--- src/rtl/control_sequencer.sv ---
// Hardwired Moore control unit for the single-bus CPU: fetch (T0-T2), execute (T3-T6), halt.
// Optional SINGLE_STEP_EN: one instruction per rising edge of step (run still required).
module control_sequencer #(
  parameter int NREGS = 16,
  parameter int CNT_W = 16
) (
  input  logic             clock,
  input  logic             clear,
  input  logic             run,
  input  logic [31:0]      ir,
  input  logic             mem_ready,
  input  logic             step,
  output logic             PCout,
  output logic             Zlowout,
  output logic             Zhighout,
  output logic             MDRout,
  output logic             MARin,
  output logic             Zin,
  output logic             PCin,
  output logic             MDRin,
  output logic             IRin,
  output logic             Yin,
  output logic             HIin,
  output logic             LOin,
  output logic             IncPC,
  output logic             Read,
  output logic [NREGS-1:0] reg_in,
  output logic [NREGS-1:0] reg_out,
  output logic [4:0]       alu_op,
  output logic             halted,
  output logic             illegal,
  output logic [CNT_W-1:0] instr_count
);

  typedef enum logic [3:0] {IDLE, T0, T1, T2, T3, T4, T5, T6, HALT} state_t;

  state_t state, next_state, retire_state;
  logic [4:0] op;
  logic [3:0] ra, rb, rc;
  logic is_alu, is_muldiv, is_nop, is_halt;
  logic start, retire;
  logic unused_bits;

  assign op = ir[31:27];
  assign ra = ir[26:23];
  assign rb = ir[22:19];
  assign rc = ir[18:15];

  always_comb begin
    is_alu    = op inside {5'b00011, 5'b00100, 5'b00101, 5'b00110, 5'b00111, 5'b01001};
    is_muldiv = op inside {5'b01111, 5'b10000};
    is_nop    = (op == 5'b11010);
    is_halt   = (op == 5'b11011);
  end

`ifdef SINGLE_STEP_EN
  logic step_q;

  always_ff @(posedge clock or posedge clear) begin
    if (clear) step_q <= 1'b0;
    else       step_q <= step;
  end

  assign start        = run & step & ~step_q;
  assign retire_state = IDLE;
  assign unused_bits  = ^ir[14:0];
`else
  assign start        = run;
  assign retire_state = run ? T0 : IDLE;
  assign unused_bits  = ^{ir[14:0], step};
`endif

  // Nop, halt and undefined opcodes all finish in T3.
  assign retire = ((state == T3) && !is_alu && !is_muldiv) ||
                  ((state == T5) && is_alu) ||
                  (state == T6);

  always_ff @(posedge clock or posedge clear) begin
    if (clear) state <= IDLE;
    else       state <= next_state;
  end

  always_ff @(posedge clock or posedge clear) begin
    if (clear)       instr_count <= '0;
    else if (retire) instr_count <= instr_count + CNT_W'(1);
  end

  always_comb begin
    next_state = state;
    unique case (state)
      IDLE: if (start) next_state = T0;
      T0:   next_state = T1;
      T1:   if (mem_ready) next_state = T2;
      T2:   next_state = T3;
      T3: begin
        if (is_alu || is_muldiv) next_state = T4;
        else if (is_halt)        next_state = HALT;
        else                     next_state = retire_state;
      end
      T4:   next_state = T5;
      T5:   next_state = is_muldiv ? T6 : retire_state;
      T6:   next_state = retire_state;
      HALT: next_state = HALT;
      default: next_state = IDLE;
    endcase
  end

  always_comb begin
    PCout    = 1'b0;
    Zlowout  = 1'b0;
    Zhighout = 1'b0;
    MDRout   = 1'b0;
    MARin    = 1'b0;
    Zin      = 1'b0;
    PCin     = 1'b0;
    MDRin    = 1'b0;
    IRin     = 1'b0;
    Yin      = 1'b0;
    HIin     = 1'b0;
    LOin     = 1'b0;
    IncPC    = 1'b0;
    Read     = 1'b0;
    reg_in   = '0;
    reg_out  = '0;
    alu_op   = '0;
    halted   = 1'b0;
    illegal  = 1'b0;
    unique case (state)
      T0: begin
        PCout = 1'b1;
        MARin = 1'b1;
        IncPC = 1'b1;
        Zin   = 1'b1;
      end
      T1: begin
        Zlowout = 1'b1;
        Read    = 1'b1;
        MDRin   = 1'b1;
        PCin    = mem_ready;
      end
      T2: begin
        MDRout = 1'b1;
        IRin   = 1'b1;
      end
      T3: begin
        if (is_alu) begin
          reg_out[rb] = 1'b1;
          Yin         = 1'b1;
        end else if (is_muldiv) begin
          reg_out[ra] = 1'b1;
          Yin         = 1'b1;
        end else if (!is_nop && !is_halt) begin
          illegal = 1'b1;
        end
      end
      T4: begin
        if (is_alu) reg_out[rc] = 1'b1;
        else        reg_out[rb] = 1'b1;
        alu_op = op;
        Zin    = 1'b1;
      end
      T5: begin
        Zlowout = 1'b1;
        if (is_muldiv) LOin = 1'b1;
        else           reg_in[ra] = 1'b1;
      end
      T6: begin
        Zhighout = 1'b1;
        HIin     = 1'b1;
      end
      HALT: halted = 1'b1;
      default: ;
    endcase
  end

endmodule

--- config.mk ---
export PLATFORM = asap7
export DESIGN_NAME = control_sequencer
export DESIGN_NICKNAME = d
export VERILOG_FILES = /design/src/rtl/control_sequencer.sv
export SDC_FILE = /design/constraint.sdc
export NUM_CORES = 1
export LEC_CHECK = 0
export ABC_AREA = 1
export BUFFER_PORTS_ARGS = -buffer_cell BUFx2_ASAP7_75t_R
export CAP_MARGIN = 25
export CORE_ASPECT_RATIO = 1.5
export CORE_MARGIN = 1
export CORE_UTILIZATION = 23
export CORNER = TC
export DETAILED_ROUTE_END_ITERATION = 6
export SLEW_MARGIN = 10
export SYNTH_ARGS = -nofsm -noshare
export SYNTH_HDL_FRONTEND = slang
export SYNTH_SLANG_ARGS = --single-unit
--- constraint.sdc ---
# times in ps, capacitances in fF
create_clock -name clock -period 270 [get_ports clock]
set_input_delay 40.5 -clock clock [delete_from_list [all_inputs] [get_ports clock]]
set_output_delay 40.5 -clock clock [all_outputs]
set_load 0.5 [all_outputs]
==> impl_metrics.py, run 1 <==
metrics = {
    "die": {
        "die_w_um": 12.7,
        "core-area_um2": 167,
        "rows": 58,
        "initial_core_util": 0.236,
        "dieArea_um2": 228,
        "die_y_um": 18.0,
        "io_pins": 106,
    },
    "finish": {
        "area_growth_pct": 46.8,
        "utilization": 0.346,
        "layout-drive-gt1-share": 0.454,
        "antenna_cells": 0,
        "final_nets": 563,
        "fillCellCount": 884,
    },
    "route": {
        "vias_per_cell": 5.69,
        "drtIter0Drc": 31,
        "drc": 0,
        "firstDrtPassIters": 2,
        "postRouteAntennaNets": 0,
        "vias": 3643,
        "wl_per_cell_um": 1.83,
        "routed_wl_mm": 1.17,
    },
    "timing": {
        "hold_viol_final": 0,
        "skew_ps": 2.98,
        "timing.slew.headroom": 0.441,
        "finalCriticalPeriod_ps": 321,
        "max_slew.worst_pin.slew_ps": 179,
        "setup_viol_count_final": 64,
        "setup_ws_ps": -51.1,
        "drv_slew": 0,
        "final.period_utilization": 1.19,
        "rsz0062_at_grt": "yes",
        "timing.fmax_mhz": 3110,
    },
    "hold_path": {
        "hold_class": "primary input to flop",
    },
    "clock_network": {
        "cts_tree": "built",
        "clock_latency_ps": 52,
        "cts_root_buffer": "BUFx4",
        "clk_pin_slew_worst_paths_ps": 22,
        "cts_buffers": 3,
        "cts.htree.levels": 1,
        "cts_sinks": 20,
        "clock_path_buffers": 2,
    },
    "yosys": {
        "ys_ff_latch": 20,
        "synth_compound_area_frac": 0.187,
        "syn_inst": 367,
        "synthAdderAreaFrac": 0,
        "synth.yosys.warnings": 1,
        "syn-cell-area_um2": 39.3,
        "synth-seq-area-share": 0.193,
        "yosys.area_share.simple": 0.473,
        "yosysTopAreaCellShare": 0.193,
        "synth_comb_area_leader": "simple AND/OR/NAND/NOR gates",
        "yosys.area.top_type": "DFFASRHQNx1",
        "synth.top_cells.by_area": "DFFASRHQNx1, NAND2x1, AND2x2",
        "synth_xor_xnor_area_share": 0.0490,
        "avgSynthCellArea_um2": 0.107,
        "synth.distinct_cells": 27,
    },
    "outcome": {
        "violations": "negative setup slack",
        "status": "complete, but fails checks",
    },
    "power_and_ir_drop": {
        "pwr-share-clk": 0.069,
        "leakage_nw": 57.5,
        "switchingPower_mw": 0.285,
        "seqPwrFrac": 0.206,
        "intPower_mw": 0.385,
        "ir_drop_mv": 6.19,
        "power_density_mw_per_mm2": 11600,
        "pwr-share-comb": 0.725,
        "swShare": 0.425,
    },
    "worst_setup_path": {
        "cpMostUsedCell": "BUFx3",
        "cp.arrival_ps": 281,
        "crit_family": "buffers and inverters",
        "crit_type": "flop to output pin",
        "required_ps": 230,
        "path_max_fanout": 5,
        "path_buf_inv": 3,
        "cp_cell_sequence": "BUFx3 -> NOR2x2 -> AND2x4 -> BUFx6f -> OAI21x1 -> AO21x1 -> NAND2x1 -> BUFx3",
        "slowest_delay_ps": 69,
        "critPathCaptureType": "output pin",
        "cp_slowest_cell": "DFFASRHQNx1",
        "cp-start-kind": "flop",
    },
    "global_routing": {
        "grt_pass1_vias": 3609,
        "grt_first_pass_wirelength_mm": 1.81,
        "grt_max_degree": 21,
        "grtUsageTotal": 0.0608,
        "overflow": 0,
    },
    "placed_design": {
        "dp_hpwl_um": 941,
        "port_buffers": 89,
        "gp_congestion": 0.546,
        "pre_cts_slack_ps": -36.7,
    },
    "run": {
        "maxCapViolCount": 0,
    },
}
-- cell families after synthesis --
family                    after synthesis
AOI/OAI and AO/OA                      70
xor gates and xnor gates               12
buffers and inverters                  66
DFF                                    20
other                                   1
and+or+nand+nor                       198
-- cell type report --
class	instances	area, µm²	share of cell area
tie	20	0.875	0.0152
timing repair buffer	151	13.7	0.237
tap	116	3.38	0.0587
sequential	20	7.58	0.132
inverter	48	2.29	0.0397
multi-input combinational	282	29.5	0.512
clock buffer	3	0.306	0.00531
-- placed cells by master (no fill, tap or decap), drive strengths merged, types with 20 or more instances in the layout --
cell         n
AND2        38
AND3        34
AO21        27
BUF        154
DFFASRHQN   20
INV         48
NAND2       64
NOR2        26
OAI21       24
OR3         27
TIEHI       20
-- registers in the layout, summed over array words and instances (netlist names) --
signal and cells:
instr_count 16, state 4
-- synth_stat cells --
cell type    number
NOR3x2            1
INVx4             1
DFFASRHQNx1      20
OR4x1             5
AND4x1            1
AO32x1            1
BUFx2            11
BUFx12f           1
AND2x2           37
NAND3x1           3
OA21x2            3
NAND3x2           1
OAI21x1          24
OR3x1            27
XOR2x2           12
INVx2             4
AND3x1           34
NAND2x1          56
INVx3             1
INVx1            42
NAND2x2           7
TIEHIx1           1
AO21x1           27
BUFx3             6
AOI21x1          15
NOR2x1           24
NOR2x2            2
-- through the flow --
step / power [mW] / setup TNS [ps] / hold slack [ps] / instances / instance area (µm²)
3_3_place_gp: 0.540 / -748 / 57.8 / 614 / 52.6
4_1_cts: 0.646 / -1686 / 27.2 / 636 / 55.9
3_5_place_dp: 0.545 / -868 / 60.1 / 614 / 52.6
6_report: 0.670 / -2191 / 28.1 / 640 / 57.6
5_1_grt: 0.700 / -2833 / 27.8 / 640 / 57.6
2_1_floorplan: 0.403 / 0 / 56.0 / 386 / 40.3
-- path summary, 6_finish.rpt --
check | from | to | slack, ps | cells past startpoint
setup / recovery | state[0] | reg_out[1] | -51 | 8
hold / removal | mem_ready | state[0] | 28 | 4
setup reg to reg | state[0] | instr_count[3] | -40 | 10
hold reg to reg | instr_count[2] | instr_count[2] | 58 | 1
max in group asynchronous | clear | instr_count[5] | 210 | 2
min in group asynchronous | clear | instr_count[1] | 29 | 2
-- worst reg2reg max path, delay by kind of cell (launching register included) --
| family | cells | stage delay [ps] |
|---|---|---|
| buffers and inverters | 5 | 112 |
| and+or+nand+nor | 3 | 66 |
| AOI/OAI and AO/OA | 1 | 17 |
| DFF | 1 | 67 |
| xor gates and xnor gates | 1 | 32 |
-- power by group through the flow --
stage / Combinational, mW / Sequential, mW / Clock (mW)
CTS: 0.460 / 0.139 / 0.0469
floorplan: 0.259 / 0.145 / 0
global placement: 0.399 / 0.141 / 0
detailed placement: 0.403 / 0.142 / 0
global route: 0.509 / 0.141 / 0.0500
finish: 0.486 / 0.138 / 0.0459
-- routing by layer --
layer	track usage	routed length, µm	up-vias	share of wire
M7	0	0	-	0
M6	0	0	0	0
M5	0.00888	21	0	0.018
M4	0.0212	112	33	0.096
M3	0.146	652	190	0.56
M2	0.114	383	1942	0.33
M1	-	-	1478	-
-- repair_timing --
action,CTS,global route
hold buffers,0,0
setup buffers,15,6
gates cloned,4,1
gates resized for setup,42,31
pin swaps,26,9
endpoints found under the hold margin,0,0
setup endpoints to repair,54,70
No activity file was read; power rests on OpenSTA's default activity.
==> run 2, diff against run 1 <==
--- a/config.mk
+++ b/config.mk
@@ -10,9 +10,11 @@
 export CAP_MARGIN = 25
 export CORE_ASPECT_RATIO = 1.5
 export CORE_MARGIN = 1
-export CORE_UTILIZATION = 23
+export CORE_UTILIZATION = 47
 export CORNER = TC
 export DETAILED_ROUTE_END_ITERATION = 6
+export PLACE_DENSITY = 0.79
+export SKIP_CTS_REPAIR_TIMING = 1
 export SLEW_MARGIN = 10
 export SYNTH_ARGS = -nofsm -noshare
 export SYNTH_HDL_FRONTEND = slang
==> run 2 against run 1 <==
The flow still finishes with violations (negative setup slack). Worst setup slack got worse by 2.9 ps. Cell area fell by 4.3%. Clock power rose by 12%. Sequential power barely moved. Global-route usage rose by 3.2 points. Core utilization rose by 33 points. Fmax fell by 0.89%. Clock skew rose by 0.18 ps. Clock-buffer cell count did not move. Flip-flop and latch count did not move. Critical path depth did not move. Hold slack got worse by 5.1 ps. Largest power group unchanged.
==> impl_metrics.py, run 2 (synthesized netlist as in run 1, its figures left out) <==
metrics = {
    "clock_network": {
        "clock_latency_ps": 54,
        "cts_sinks": 20,
        "clock_path_buffers": 2,
        "clk_pin_slew_worst_paths_ps": 24,
        "cts_root_buffer": "BUFx4",
        "cts_buffers": 3,
        "cts_tree": "built",
        "cts.htree.levels": 1,
    },
    "global_routing": {
        "grt_first_pass_wirelength_mm": 1.54,
        "grt_pass1_vias": 3447,
        "grt_max_degree": 29,
        "grtUsageTotal": 0.0931,
        "overflow": 0,
    },
    "finish": {
        "layout_common_cells": "BUFx3, BUFx2, NAND2x1",
        "antenna_cells": 0,
        "fillCellCount": 461,
        "layout-drive-gt1-share": 0.440,
        "area_growth_pct": 40.4,
        "utilization": 0.673,
        "largest_reg_flops": 16,
        "largestRegisters": "instr_count: 16 flops, state: 4 flops",
        "final_nets": 556,
        "final_common_cell": "BUFx3",
        "max_flop_register": "instr_count",
    },
    "route": {
        "vias": 3578,
        "drc": 0,
        "routed_wl_um": 991,
        "drtIter0Drc": 35,
        "vias_per_cell": 5.96,
        "firstDrtPassIters": 4,
        "postRouteAntennaNets": 0,
        "wl_per_cell_um": 1.65,
    },
    "die": {
        "dieArea_um2": 125,
        "rows": 41,
        "initial_core_util": 0.479,
        "die_y_um": 13.2,
        "die_w_um": 9.46,
        "core-area_um2": 81.9,
        "io_pins": 106,
    },
    "worst_setup_path": {
        "cp-start-kind": "flop",
        "path_max_fanout": 7,
        "crit_type": "flop to output pin",
        "cp.arrival_ps": 283,
        "required_ps": 230,
        "critPathCaptureType": "output pin",
        "r2r-start": "state[1]",
        "r2r_cells": 9,
        "r2r-end": "instr_count[13]",
        "reg2reg_setup_slack_ps": -22,
    },
    "timing": {
        "final.period_utilization": 1.20,
        "skew_ps": 3.16,
        "max_slew.worst_pin.slew_ps": 171,
        "rsz0062_at_grt": "yes",
        "setup_ws_ps": -54.0,
        "timing.slew.headroom": 0.467,
        "hold_slack_ps": 23.0,
        "drv_slew": 0,
        "hold_viol_final": 0,
        "timing.fmax_mhz": 3090,
        "setup_viol_count_final": 62,
        "finalCriticalPeriod_ps": 324,
    },
    "outcome": {
        "status": "complete, but fails checks",
        "violations": "negative setup slack",
    },
    "hold_path": {
        "hold_class": "primary input to async pin",
    },
    "placed_design": {
        "dp_hpwl_um": 809,
        "gp_congestion": 0.607,
        "pre_cts_slack_ps": -32.7,
        "port_buffers": 89,
    },
    "run": {
        "maxCapViolCount": 0,
    },
    "power_and_ir_drop": {
        "power_density_mw_per_mm2": 11500,
        "ir_drop_mv": 4.67,
        "leakage_nw": 54.1,
    },
}
==> run 2: cell count changes in the layout (fill, tap and decap cells not counted), moves of 3 or more <==
cell | before | now
BUFx2 | 63 | 59
BUFx3 | 66 | 69
AND3x4 | 4 | 1
AND3x1 | 30 | 33
==> run 2: stage by stage <==
stage                     instances  total power, mW  TNS, ps  instance area [µm²]
after floorplan                 386            0.403        0                 40.3
after global placement          582            0.528     -849                 52.2
after detailed placement        582            0.535     -948                 52.2
after CTS                       586            0.586    -2045                 52.5
after global routing            600            0.660    -2381                 55.1
final                           600            0.633    -1804                 55.1
==> run 2: worst max-delay path, cell delays in order (launching register included) <==
cell	delay, ps
DFFASRHQNx1	71
BUFx6f	27
NOR2x2	12
AND2x4	27
BUFx3	24
OAI21x1	10
AO21x1	23
NAND2x1	14
BUFx2	19
==> run 2: final cells by class <==
type                    count  area, µm²  share of cell area
flip-flops and latches     20       7.58               0.137
clock inverters             1     0.0729             0.00132
repair buffers            144       12.7               0.230
tie cells                  20      0.875              0.0159
clock buffers               3      0.306             0.00555
multi-input cells         282       29.0               0.526
well taps                  82       2.39              0.0434
inverters                  48       2.26              0.0410
==> run 2: worst max-delay path by stage <==
| stage | depth (start not counted) | slack [ps] | end | startpoint |
|---|---|---|---|---|
| 2_1_floorplan | 8 | 0.7 | instr_count[12] | state[3] |
| 3_3_place_gp | 10 | -30 | reg_out[5] | ir[28] |
| 3_5_place_dp | 10 | -33 | reg_out[5] | ir[28] |
| 4_1_cts | 8 | -68 | reg_out[5] | state[0] |
| 5_1_grt | 8 | -62 | reg_out[8] | state[0] |
| 6_report | 8 | -54 | reg_out[1] | state[0] |
==> run 2: layer usage <==
layer	vias up	track usage	wire (µm)
M1	1465	-	-
M2	1876	0.158	274
M3	181	0.231	588
M4	56	0.0239	82
M5	0	0.0310	46
M6	0	0	0
M7	-	0	0
==> run 2: where the power goes <==
part	total, mW	internal [mW]	switching [mW]
clock	0.0515	0.0217	0.0298
sequential	0.140	0.114	0.0256
combinational	0.442	0.221	0.221
